$ cat src/rtl/counter_seq.sv
// Command sequencer for an external up/down counter: queues segment commands in a 2-deep FIFO
// and runs each one to its limit. Define COUNTER_SEQ_AUTO_REVERSE_EN for endless limit-to-limit ping-pong.
module counter_seq #(
  parameter int WIDTH = 8,
  parameter int MAX   = 100,
  parameter int MIN   = 10
) (
  input  logic             clk,
  input  logic             rst,
  input  logic             cmd_valid,
  output logic             cmd_ready,
  input  logic             cmd_load,
  input  logic [3:0]       cmd_din,
  input  logic [3:0]       cmd_step,
  input  logic             cmd_up_down,
  input  logic             abort,
  output logic             busy,
  output logic             done,
  output logic [WIDTH-1:0] seg_cnt,
  output logic             cnt_en,
  output logic             cnt_set,
  output logic             cnt_up_down,
  output logic [3:0]       cnt_din,
  output logic [3:0]       cnt_step,
  input  logic [WIDTH-1:0] cnt_count,
  input  logic             cnt_finish
);

  localparam logic [WIDTH-1:0] MAX_C = WIDTH'(MAX);
  localparam logic [WIDTH-1:0] MIN_C = WIDTH'(MIN);

  typedef enum logic [1:0] {IDLE, LOAD, RUN, DONE} state_t;

  typedef struct packed {
    logic       load;
    logic [3:0] din;
    logic [3:0] step;
    logic       up_down;
  } cmd_t;

  cmd_t       fifo_mem [2];
  cmd_t       cmd_in;
  cmd_t       head;
  cmd_t       cur;
  logic       wr_ptr;
  logic       rd_ptr;
  logic [1:0] fifo_count;
  logic       fifo_full;
  logic       fifo_empty;
  logic       push;
  logic       pop;
  logic       term;
  logic       flip;
  state_t     state;
  state_t     state_next;

  // The counter's own limit flag plays no part in termination.
  logic unused_finish;
  assign unused_finish = cnt_finish;

  assign cmd_in     = {cmd_load, cmd_din, cmd_step, cmd_up_down};
  assign fifo_full  = (fifo_count == 2'd2);
  assign fifo_empty = (fifo_count == 2'd0);
  assign cmd_ready  = rst && !fifo_full && !abort;
  assign push       = cmd_valid && cmd_ready;
  assign head       = fifo_mem[rd_ptr];

  // NOTE: only pointers and occupancy are reset; entries are never read while empty,
  // so the storage array is left without a reset and maps onto plain registers/RAM.
  always_ff @(posedge clk) begin
    if (push) fifo_mem[wr_ptr] <= cmd_in;
  end

  // NOTE: sequential state uses non-blocking assignments so every flop samples pre-edge values.
  always_ff @(posedge clk or negedge rst) begin
    if (!rst) begin
      wr_ptr     <= 1'b0;
      rd_ptr     <= 1'b0;
      fifo_count <= 2'd0;
    end else if (abort) begin
      wr_ptr     <= 1'b0;
      rd_ptr     <= 1'b0;
      fifo_count <= 2'd0;
    end else begin
      if (push) wr_ptr <= ~wr_ptr;
      if (pop)  rd_ptr <= ~rd_ptr;
      fifo_count <= fifo_count + {1'b0, push} - {1'b0, pop};
    end
  end

  // First state of a freshly popped command; a zero step never enters RUN.
  function automatic state_t dispatch(input cmd_t c);
    if (c.load)              return LOAD;
    else if (c.step == 4'd0) return DONE;
    else                     return RUN;
  endfunction

  assign term = cur.up_down ? (cnt_count >= MAX_C) : (cnt_count <= MIN_C);

  // NOTE: every signal written here gets a default first, so no path can infer a latch.
  always_comb begin
    state_next = state;
    pop        = 1'b0;
    cnt_en     = 1'b0;
    cnt_set    = 1'b0;
    done       = 1'b0;
    flip       = 1'b0;
    case (state)
      IDLE: begin
        if (!fifo_empty) begin
          pop        = 1'b1;
          state_next = dispatch(head);
        end
      end
      LOAD: begin
        cnt_en     = 1'b1;
        cnt_set    = 1'b1;
        state_next = (cur.step == 4'd0) ? DONE : RUN;
      end
      RUN: begin
        cnt_en = !term;
        if (term) state_next = DONE;
      end
      DONE: begin
        done = 1'b1;
        if (!fifo_empty) begin
          pop        = 1'b1;
          state_next = dispatch(head);
        end else begin
`ifdef COUNTER_SEQ_AUTO_REVERSE_EN
          flip       = 1'b1;
          state_next = (cur.step == 4'd0) ? DONE : RUN;
`else
          state_next = IDLE;
`endif
        end
      end
      default: state_next = IDLE;
    endcase
    // Abort wins over everything, including the counter controls of this very cycle.
    if (abort) begin
      state_next = IDLE;
      pop        = 1'b0;
      cnt_en     = 1'b0;
      cnt_set    = 1'b0;
      done       = 1'b0;
      flip       = 1'b0;
    end
  end

  always_ff @(posedge clk or negedge rst) begin
    if (!rst) state <= IDLE;
    else      state <= state_next;
  end

  always_ff @(posedge clk or negedge rst) begin
    if (!rst) begin
      cur <= '0;
    end else if (pop) begin
      cur <= head;
    end else if (flip) begin
      cur.up_down <= ~cur.up_down;
    end
  end

  always_ff @(posedge clk or negedge rst) begin
    if (!rst)      seg_cnt <= '0;
    else if (done) seg_cnt <= seg_cnt + WIDTH'(1);
  end

  assign busy        = (state != IDLE) || !fifo_empty;
  assign cnt_din     = cur.din;
  assign cnt_step    = cur.step;
  assign cnt_up_down = cur.up_down;

endmodule
$ cat config.mk
export PLATFORM = asap7
export DESIGN_NAME = counter_seq
export DESIGN_NICKNAME = d
export VERILOG_FILES = /design/src/rtl/counter_seq.sv
export SDC_FILE = /design/constraint.sdc
export NUM_CORES = 1
export LEC_CHECK = 0
export BUFFER_PORTS_ARGS = -buffer_cell BUFx2_ASAP7_75t_R
export CAP_MARGIN = 5
export CORE_UTILIZATION = 56
export CORNER = WC
export CTS_CLUSTER_DIAMETER = 5
export DETAILED_ROUTE_END_ITERATION = 12
export GPL_TIMING_DRIVEN = 1
export PLACE_DENSITY = 0.9
export SYNTH_ARGS = -nofsm -noshare
export SYNTH_HDL_FRONTEND = slang
export SYNTH_SLANG_ARGS = --single-unit
export TNS_END_PERCENT = 50
$ cat constraint.sdc
# times in ps, capacitances in fF
create_clock -name clk -period 450 [get_ports clk]
set_input_delay 67.5 -clock clk [delete_from_list [all_inputs] [get_ports clk]]
set_output_delay 67.5 -clock clk [all_outputs]
set_load 5 [all_outputs]
==> results of run 1 <==
==> per-stage QoR <==
| stage | instances | total power [mW] |
|---|---|---|
| after detailed placement | 355 | 0.197 |
| after floorplan | 264 | 0.178 |
| after CTS | 368 | 0.273 |
| after global placement | 355 | 0.196 |
| after global routing | 372 | 0.281 |
| final | 372 | 0.273 |
==> cell families after synthesis <==
family                    share of synthesized area, %
AOI/OAI and AO/OA                                 17.6
xor gates and xnor gates                          3.63
buffers and inverters                             10.7
DFF                                               45.8
other                                            0.138
and+or+nand+nor                                   22.1
==> metal layers <==
layer,part of all wire [%],routed length (um),up-vias
M7,0,0,-
M4,12,72,22
M1,-,-,937
M2,35,205,1210
M6,0,0,0
M5,2.4,14,0
M3,51,298,159
==> what timing repair did <==
action,in CTS,in global routing
setup endpoints to repair,2,4
cloned,1,0
setup buffers,2,4
pin swaps,1,2
resized for setup,2,4
hold buffers,2,0
endpoints found under the hold margin,1,0
==> cell type report <==
| class | count | area share (%) |
|---|---|---|
| sequential | 43 | 37.4 |
| multi-input combinational | 137 | 35.6 |
| timing repair buffer | 61 | 11.7 |
| inverter | 46 | 5.21 |
| tap | 54 | 4.04 |
| clock buffer | 7 | 3.18 |
| tie | 23 | 2.58 |
| clock inverter | 1 | 0.300 |
==> power by group through the flow <==
stage	registers, mW	clock network [mW]	logic, mW
after floorplan	0.116	0	0.0628
after global placement	0.116	0	0.0791
after detailed placement	0.117	0	0.0804
after CTS	0.114	0.0771	0.0821
after global routing	0.115	0.0795	0.0862
final	0.114	0.0769	0.0824
==> flip-flops by register name, summed over array words and instances, names as in the netlist <==
register,cells
cnt_step,4
cnt_din,4
seg_cnt,8
state,2
fifo_mem,20
cnt_up_down,1
wr_ptr,1
fifo_count,2
rd_ptr,1
==> final timing paths <==
path	start	depth (start not counted)	endpoint
setup / recovery	cnt_up_down	5	cnt_en
hold / removal	rst	3	wr_ptr
setup reg to reg	state[0]	4	seg_cnt[7]
hold reg to reg	fifo_mem[0][1]	1	fifo_mem[0][1]
max in group asynchronous	rst	3	cnt_din[2]
min in group clk	cmd_din[1]	3	fifo_mem[1][6]
==> cell usage after synthesis <==
| master | number | area share, % |
|---|---|---|
| AO221x1 | 1 | 0.46 |
| XNOR2x2 | 5 | 2.5 |
| AO221x2 | 1 | 0.51 |
| NAND2x1 | 13 | 3.6 |
| BUFx6f | 2 | 0.92 |
| AOI211x1 | 1 | 0.55 |
| OR5x2 | 1 | 0.41 |
| AND5x1 | 1 | 0.37 |
| OR5x1 | 5 | 1.8 |
| AND4x2 | 1 | 0.37 |
| BUFx2 | 10 | 2.3 |
| DFFASRHQNx1 | 23 | 27 |
| DFFHQNx1 | 20 | 18 |
| OA21x2 | 12 | 3.9 |
| OA211x2 | 2 | 0.73 |
| AND4x1 | 23 | 7.4 |
| AO21x1 | 31 | 8.5 |
| AND3x1 | 6 | 1.7 |
| XNOR2x1 | 2 | 1.1 |
| TIEHIx1 | 1 | 0.14 |
| OR3x1 | 4 | 1.1 |
| OR2x2 | 1 | 0.28 |
| INVx1 | 46 | 6.3 |
| NOR2x1 | 4 | 1.1 |
| OR4x1 | 3 | 0.96 |
| AOI21x1 | 6 | 2.2 |
| BUFx4f | 1 | 0.37 |
| AND2x2 | 11 | 3.0 |
| BUFx3 | 3 | 0.83 |
| OAI21x1 | 2 | 0.73 |
==> worst reg2reg max path: stages (launching register included) <==
cell and delay (ps):
DFFASRHQNx1 126, OR5x2 99, OR5x1 90, NOR2x1 28
XNOR2x1 36
==> results.tsv, run 1 <==
stage	metric	value	unit
route	viasPerCell	6.26	
die	die_area	90.8	um^2
synthesis	seq_area_frac_synth	45.8	%
route	drc_errors	0	
timing	finalSetupTns	0	ps
power	clkPwrFrac	28.1	%
cells_and_area	layout_common_cells	BUFx2, INVx1, AO21x1	
worst_setup_path	slowest_delay	106	ps
placement	dp_slack	54.2	ps
route	num_vias	2328	
worst_setup_path	worstPathMaxFanout	3	
cells_and_area	drive_above_1_share	33.0	%
placement	place_area	36.8	um^2
cells_and_area	multi_input_area	13.9	um^2
clock_tree	cts_tree	done	
global_route	grt_max_degree	23	
clock_tree	htree_levels	2	
die	die_y	9.53	um
timing	worst_slack	5.83	ps
power	switching_share	31.5	%
timing	setup_viol	0	
hold_path	hold_path.class	input port to asynchronous set/reset pin	
timing	worst_pin_slew	144	ps
route	finalWirelength	590	um
power	pwr-share-comb	30.1	%
timing	timing.fmax	2250	MHz
clock_tree	clk_latency	85	ps
die	die_x	9.53	um
synthesis	synth_cell_type_count	30	
synthesis	syn_area	31.8	um^2
timing	post-route-period-util	98.7	%
placement	gp_congestion	0.525	
route	first_iter_violations	49	
cells_and_area	fillerInstances	285	
clock_tree	cts_buffer_depth	2	
clock_tree	cts_buffers	5	
global_route	m2_usage	17.7	%
synthesis	synthCells	242	
synthesis	syn_avg_cell_area	0.131	um^2
clock_tree	clkSlewWorstSetupHoldPaths	67	ps
power	leakage	405	nW
cells_and_area	nets	340	
global_route	grt_pass1_wl	967	um
flow_run	maxCapViolations	0	
die	core	54.3	um^2
route	wl_per_cell	1.59	um
power	power.switching	0.0862	mW
clock_tree	clkSinkCount	43	
timing	rsz0062_at_grt	yes	
cells_and_area	regArea	14.6	um^2
clock_tree	root_buffer	BUFx2	
die	num_rows	27	
timing	finalHoldViolCount	0	
timing	period_minus_slack	444	ps
global_route	grt_use_m3	17.5	%
worst_setup_path	critPathSlowestCell	DFFASRHQNx1	
placement	portBuffers	43	
power	p_seq_share	41.8	%
global_route	grt_overflow_total	0	
timing	maxSlewViolCount	0	
synthesis	yosysWarnings	1	
run_status	status	complete, no violations	
cells_and_area	final_area	38.9	um^2
worst_setup_path	crit_type	flip-flop to output pin	
global_route	use_m4	3.08	%
worst_setup_path	required	383	ps
route	drtAntennaViolNets	0	
worst_setup_path	start_kind	flip-flop	
global_route	grt.total_usage	8.38	%
die	ios	45	
global_route	busiest_layer	M2	
worst_setup_path	endpoint_kind	output pin	
placement	hpwl	445	um
worst_setup_path	cp_cell_sequence	INVx2 > AOI211x1 > OR5x1 > NAND2x1 > BUFx3	
die	initial_utilization	58.5	%
route	firstDrtPassIters	3	
worst_setup_path	r2r_slack	43	ps
timing	slew_headroom	54.9	%
cells_and_area	diodes	0	
power	powerDensity	7020	nW/um^2
cells_and_area	final_common_cell	BUFx2	
power	internal_power	0.187	mW
power	irDropWorstVdd	2190	uV
global_route	grt_pass1_vias	2199	
timing	fin_skew	9.13	ps
cells_and_area	final_core_util	71.7	%
cells_and_area	areaGrowthSynthToFinish	22.6	%
synthesis	synth_seq_cells	43	
worst_setup_path	crit_buf_inv	2	
worst_setup_path	worst_ep_arrival_time	377	ps
worst_setup_path	cp_top_family	simple AND/OR/NAND/NOR gates	
timing	hold_ws	15.5	ps
Power figures use the tool's default switching activity.
==> run 2: changes to the inputs <==
--- a/config.mk
+++ b/config.mk
@@ -5,6 +5,7 @@
 export SDC_FILE = /design/constraint.sdc
 export NUM_CORES = 1
 export LEC_CHECK = 0
+export ABC_AREA = 1
 export BUFFER_PORTS_ARGS = -buffer_cell BUFx2_ASAP7_75t_R
 export CAP_MARGIN = 5
 export CORE_UTILIZATION = 56
==> run 2 against run 1 <==
Sequential cell count unchanged. Register-to-register slack worse by 16 ps. Count of clock-buffer cells in the layout up 1. Critical path type unchanged.
==> results.tsv, run 2 <==
stage	metric	value	unit	change
run_status	status	complete, no violations		unchanged
timing	setup_viol	0		unchanged
cells_and_area	nets	335		was 340
power	irDropWorstVdd	2760	uV	was 2190 uV
cells_and_area	regMostFlops	fifo_mem		unchanged
worst_setup_path	reg2reg_to	fifo_mem[1][2]		was seg_cnt[7]
worst_setup_path	crit_type	flip-flop to output pin		unchanged
placement	portBuffers	43		unchanged
worst_setup_path	worstPathMaxFanout	5		was 3
synthesis	syn_area	33.5	um^2	was 31.8 um^2
die	num_rows	28		was 27
synthesis	syn_avg_cell_area	0.138	um^2	was 0.131 um^2
synthesis	yosysWarnings	1		unchanged
timing	slew_headroom	50.8	%	was 54.9%
synthesis	synth_seq_cells	43		unchanged
cells_and_area	final_area	39.4	um^2	was 38.9 um^2
timing	maxSlewViolCount	0		unchanged
synthesis	synth_common_cells	AO21x1, NOR2x1, NAND2x1		was INVx1, AO21x1, AND4x1, DFFASRHQNx1, DFFHQNx1
worst_setup_path	worst_ep_arrival_time	367	ps	was 377 ps
global_route	grt_pass1_vias	2059		was 2199
synthesis	yosysTopAreaCell	DFFASRHQNx1		unchanged
die	core	58.0	um^2	was 54.3 um^2
global_route	grt_max_degree	24		was 23
route	wl_per_cell	1.40	um	was 1.59 um
clock_tree	cts_buffer_depth	2		unchanged
worst_setup_path	slowest_delay	126	ps	was 106 ps
clock_tree	root_buffer	BUFx2		unchanged
worst_setup_path	timing.rr.start	fifo_count[1]		was state[0]
worst_setup_path	required	383	ps	about the same
hold_path	holdPathEnd	fifo_mem[0][5]		
hold_path	holdPathStages	2		
synthesis	synthCells	242		unchanged
synthesis	yosys.area.top_type_share	26.1	%	was 27.5%
route	firstDrtPassIters	3		unchanged
route	viasPerCell	5.83		was 6.26
cells_and_area	largest_reg_flops	20		unchanged
placement	dp_slack	44.7	ps	was 54.2 ps
timing	rsz0062_at_grt	no		was yes
route	finalWirelength	517	um	was 590 um
die	die_y	9.73	um	was 9.53 um
clock_tree	clkSinkCount	43		unchanged
timing	worst_slack	15.0	ps	was 5.83 ps
worst_setup_path	endpoint_kind	output pin		unchanged
cells_and_area	drive_above_1_share	33.9	%	was 33.0%
timing	period_minus_slack	435	ps	was 444 ps
die	ios	45		unchanged
synthesis	synth_cell_type_count	30		unchanged
synthesis	seq_area_frac_synth	43.5	%	was 45.8%
die	die_x	9.73	um	was 9.53 um
placement	place_area	38.4	um^2	was 36.8 um^2
cells_and_area	multi_input_area	16.2	um^2	was 13.9 um^2
worst_setup_path	r2r_slack	27	ps	was 43 ps
clock_tree	clkSlewWorstSetupHoldPaths	56	ps	was 67 ps
timing	worst_pin_slew	157	ps	was 144 ps
cells_and_area	final_common_cell	BUFx2		unchanged
power	powerDensity	10600	nW/um^2	was 7020 nW/um^2
synthesis	ys_top_cells_by_area	DFFASRHQNx1, DFFHQNx1, AO21x1		unchanged
route	first_iter_violations	55		was 49
die	die_area	94.7	um^2	was 90.8 um^2
die	initial_utilization	57.7	%	was 58.5%
placement	gp_congestion	0.559		was 0.525
power	leakage	396	nW	was 405 nW
cells_and_area	largest_registers	fifo_mem: 20 flops, seg_cnt: 8 flops		unchanged
timing	timing.fmax	2300	MHz	was 2250 MHz
global_route	grt_pass1_wl	877	um	was 967 um
cells_and_area	areaGrowthSynthToFinish	17.9	%	was 22.6%
hold_path	worstHoldStart	cmd_din[0]		
cells_and_area	fillerInstances	293		was 285
worst_setup_path	critPathSlowestCell	DFFASRHQNx1		unchanged
synthesis	synth_ff_type	DFFASRHQNx1		unchanged
clock_tree	hold_buffers	0		was 2
cells_and_area	final_core_util	68.0	%	was 71.7%
route	num_vias	2153		was 2328
timing	finalHoldViolCount	0		unchanged
placement	dp.cells	358		was 355
worst_setup_path	cp_cell_sequence	OR3x1 > AOI21x1 > AO21x1 > BUFx2		was INVx2 > AOI211x1 > OR5x1 > NAND2x1 > BUFx3
placement	hpwl	397	um	was 445 um
clock_tree	htree_levels	2		unchanged
cells_and_area	fin_cells	369		was 372
cells_and_area	diodes	0		unchanged
hold_path	hold_path.class	input port to flip-flop		was input port to asynchronous set/reset pin
cells_and_area	layout_common_cells	BUFx2, AO21x1, NOR2x1		was BUFx2, INVx1, AO21x1
global_route	grt.total_usage	6.96	%	was 8.38%
synthesis	synthArstFlopShare	53.5	%	unchanged
clock_tree	cts_buffers	5		unchanged
clock_tree	cts_tree	done		unchanged
clock_tree	clk_latency	80	ps	was 85 ps
global_route	grt_overflow_total	0		unchanged
flow_run	maxCapViolations	0		unchanged
synthesis	synth_most_common_cell	AO21x1		was INVx1
worst_setup_path	start_kind	flip-flop		unchanged
route	drc_errors	0		unchanged
timing	post-route-period-util	96.7	%	was 98.7%
timing	finalSetupTns	0	ps	unchanged
route	drtAntennaViolNets	0		unchanged
timing	fin_skew	7.61	ps	was 9.13 ps
cells_and_area	regArea	14.6	um^2	unchanged
worst_setup_path	ff2ff_path_depth	7		was 4
run 2: worst max-delay path, delay by kind of cell, from the launching register on:
kind	cells	cell delay, ps
simple gates	1	59
buf+inv	1	41
flops	1	126
compound gates	2	61
run 2: worst max path at each step:
stage                  startpoint              to  slack (ps)
CTS                      state[1]          cnt_en           5
finish                   state[1]          cnt_en          15
floorplan                state[1]      seg_cnt[5]          69
global placement    fifo_count[1]  fifo_mem[1][5]          50
global route             state[0]          cnt_en         0.6
detailed placement  fifo_count[1]  fifo_mem[1][6]          45
run 2: metal layers:
metal  up-vias  GRT usage [%]  wire (um)
M1         880              -          -
M2        1154           15.3        211
M3          95           13.7        245
M4          24           2.32         41
M5           0           2.64         18
M6           0              0          0
M7           -              0          0
run 2: logic make-up after synthesis:
group                  Yosys count  synth area share [%]
AO/OA/AOI/OAI                   60                  18.6
XOR/XNOR                         7                  3.40
buffers and inverters           41                  8.10
flip-flops                      43                  43.5
other                            1                 0.131
AND/OR/NAND/NOR                 90                  26.2
run 2: cell type report:
| type | instances | area share [%] |
|---|---|---|
| inverters | 30 | 3.81 |
| multi-input cells | 157 | 41.1 |
| repair buffers | 52 | 9.69 |
| tie cells | 23 | 2.55 |
| clock buffers | 8 | 1.81 |
| well taps | 56 | 4.14 |
| flip-flops and latches | 43 | 36.9 |
run 2: through the flow:
step	hold WS (ps)	power, mW
2_1_floorplan	39.3	0.340
6_report	12.0	0.418
3_5_place_dp	97.6	0.373
3_3_place_gp	95.9	0.370
5_1_grt	5.91	0.434
4_1_cts	9.78	0.418
run 2: power by group:
part | internal, mW | switching (mW) | total [mW] | leakage, nW
Sequential | 0.137 | 0.0237 | 0.161 | 114
Combinational | 0.0954 | 0.116 | 0.211 | 271
Clock | 0.0195 | 0.0267 | 0.0462 | 10.8
run 2: timing repair:
action                                 4_1_cts  5_1_grt
setup buffers                                1        2
cloned                                       0        0
pin swaps                                    0        1
setup endpoints to repair                    1        2
resized for setup                            0        1
endpoints found under the hold margin        0        0
==> run 3: changes to the inputs <==
--- a/config.mk
+++ b/config.mk
@@ -8,12 +8,13 @@
 export ABC_AREA = 1
 export BUFFER_PORTS_ARGS = -buffer_cell BUFx2_ASAP7_75t_R
 export CAP_MARGIN = 5
-export CORE_UTILIZATION = 56
+export CORE_UTILIZATION = 57
 export CORNER = WC
+export CTS_BUF_LIST = BUFx8_ASAP7_75t_R
 export CTS_CLUSTER_DIAMETER = 5
 export DETAILED_ROUTE_END_ITERATION = 12
 export GPL_TIMING_DRIVEN = 1
-export PLACE_DENSITY = 0.9
+export PLACE_DENSITY = 0.91
 export SYNTH_ARGS = -nofsm -noshare
 export SYNTH_HDL_FRONTEND = slang
 export SYNTH_SLANG_ARGS = --single-unit
==> run 3 against run 2 <==
Critical path depth up 1. Combinational power down 2%. Sequential cell count did not move. Via count rose by 0.60%. First-iteration DRC count shrank 60%. Wire length increased by 0.39%. Highest routed layer unchanged.
==> results.tsv, run 3 (same netlist as run 2, synthesis figures left out) <==
stage	metric	value	unit	change
cells_and_area	largest_registers	fifo_mem: 20 flops, seg_cnt: 8 flops		unchanged
timing	fin_skew	3.11	ps	was 7.61 ps
worst_setup_path	crit_type	flip-flop to output pin		unchanged
cells_and_area	regMostFlops	fifo_mem		unchanged
cells_and_area	fin_cells	366		was 369
power	powerDensity	10900	nW/um^2	was 10600 nW/um^2
clock_tree	htree_levels	2		unchanged
route	finalWirelength	519	um	was 517 um
worst_setup_path	reg2reg_to	fifo_mem[1][5]		was fifo_mem[1][2]
global_route	grt.total_usage	7.38	%	was 6.96%
route	first_iter_violations	22		was 55
placement	place_area	38.4	um^2	unchanged
die	die_area	93.3	um^2	was 94.7 um^2
cells_and_area	final_common_cell	BUFx2		unchanged
timing	worst_slack	12.8	ps	was 15.0 ps
die	die_y	9.66	um	was 9.73 um
global_route	grt_pass1_vias	2039		was 2059
timing	post-route-period-util	97.2	%	was 96.7%
route	num_vias	2166		was 2153
clock_tree	root_buffer	BUFx8		was BUFx2
route	drtAntennaViolNets	0		unchanged
global_route	grt_overflow_total	0		unchanged
route	wl_per_cell	1.42	um	was 1.40 um
worst_setup_path	required	383	ps	about the same
flow_run	maxCapViolations	0		unchanged
worst_setup_path	timing.rr.start	fifo_count[1]		unchanged
cells_and_area	areaGrowthSynthToFinish	18.0	%	was 17.9%
clock_tree	clkSinkCount	43		unchanged
power	total_power	0.429	mW	was 0.418 mW
worst_setup_path	ff2ff_path_depth	7		unchanged
power	leakage	399	nW	was 396 nW
route	drc_errors	0		unchanged
worst_setup_path	worstPathMaxFanout	5		unchanged
timing	hold_ws	33.9	ps	was 12.0 ps
timing	slew_headroom	50.6	%	was 50.8%
timing	setup_viol	0		unchanged
clock_tree	postCtsSetupBuffers	0		was 1
cells_and_area	drive_above_1_share	32.6	%	was 33.9%
clock_tree	post_cts_resized	0		unchanged
timing	period_minus_slack	437	ps	was 435 ps
timing	timing.fmax	2290	MHz	was 2300 MHz
hold_path	holdPathStages	2		unchanged
global_route	grt_max_degree	24		unchanged
run_status	status	complete, no violations		unchanged
power	irDropWorstVdd	2870	uV	was 2760 uV
die	initial_utilization	58.1	%	was 57.7%
placement	dp.cells	358		unchanged
placement	gp_congestion	0.552		was 0.559
timing	finalHoldViolCount	0		unchanged
die	ios	45		unchanged
worst_setup_path	start_kind	flip-flop		unchanged
clock_tree	cts_buffer_depth	2		unchanged
die	core	57.6	um^2	was 58.0 um^2
hold_path	worstHoldStart	cmd_load		was cmd_din[0]
placement	hpwl	398	um	was 397 um
timing	maxSlewViolCount	0		unchanged
worst_setup_path	endpoint_kind	output pin		unchanged
cells_and_area	layout_common_cells	BUFx2, AO21x1, NOR2x1		unchanged
hold_path	hold_path.class	input port to flip-flop		unchanged
timing	worst_pin_slew	158	ps	was 157 ps
timing	finalSetupTns	0	ps	unchanged
worst_setup_path	worst_ep_arrival_time	370	ps	was 367 ps
cells_and_area	nets	332		was 335
clock_tree	clkSlewWorstSetupHoldPaths	23	ps	was 56 ps
die	die_x	9.66	um	was 9.73 um
placement	portBuffers	43		unchanged
route	firstDrtPassIters	2		was 3
global_route	grt_pass1_wl	877	um	unchanged
route	viasPerCell	5.92		was 5.83
die	num_rows	28		unchanged
timing	rsz0062_at_grt	no		unchanged
placement	dp_slack	47.1	ps	was 44.7 ps
clock_tree	cts_buffers	5		unchanged
cells_and_area	largest_reg_flops	20		unchanged
worst_setup_path	r2r_slack	47	ps	was 27 ps
clock_tree	hold_buffers	0		unchanged
cells_and_area	final_area	39.5	um^2	was 39.4 um^2
cells_and_area	diodes	0		unchanged
hold_path	holdPathEnd	fifo_mem[0][9]		was fifo_mem[0][5]
cells_and_area	final_core_util	68.6	%	was 68.0%
clock_tree	cts_tree	done		unchanged
clock_tree	clk_latency	67	ps	was 80 ps
## run 3: cell count changes in the layout (fill, tap and decap cells not counted)
cell,change
INVx3,+1
BUFx2,-10
AND2x4,-1
BUFx10,-1
AND2x2,+1
INVx1,+2
BUFx8,+5
## run 3: worst max path at each step
| stage | to | cells past startpoint | slack [ps] | startpoint |
|---|---|---|---|---|
| floorplan | seg_cnt[5] | 6 | 69 | state[1] |
| global placement | fifo_mem[1][6] | 7 | 51 | fifo_count[1] |
| detailed placement | fifo_mem[1][5] | 7 | 47 | fifo_count[1] |
| CTS | cnt_en | 5 | 12 | state[0] |
| global route | cnt_en | 5 | 3 | state[0] |
| finish | cnt_en | 5 | 13 | state[0] |
## run 3: power by group
| group | leakage [nW] | internal [mW] | total, mW | switching (mW) |
|---|---|---|---|---|
| sequential | 114 | 0.138 | 0.165 | 0.0266 |
| clock | 18.3 | 0.0309 | 0.0588 | 0.0278 |
| combinational | 267 | 0.0925 | 0.206 | 0.113 |
| total | 399 | 0.262 | 0.429 | 0.167 |
## run 3: worst max-delay path, stage by stage (launching register included)
cell and delay (ps):
DFFASRHQNx1 112, INVx2 35, OR3x1 52, AOI21x1 29, AO21x1 31, BUFx2 41
## run 3: layout make-up
type                            instances  area, um^2
Inverter                               30        1.50
Multi-Input combinational cell        157        16.2
Timing Repair Buffer                   49        3.60
Clock buffer                            5       0.875
Tie cell                               23        1.01
Clock inverter                          3       0.160
Sequential cell                        43        14.6
Tap cell                               56        1.63
Fill cell                             299        18.1
## run 3: per-layer routing
metal | track usage, % | part of all wire [%] | routed length [um]
M6 | 0 | 0 | 0
M7 | 0 | 0 | 0
M2 | 16.5 | 38 | 199
M3 | 14.3 | 46 | 241
M4 | 2.99 | 12 | 61
M5 | 2.41 | 3.3 | 17
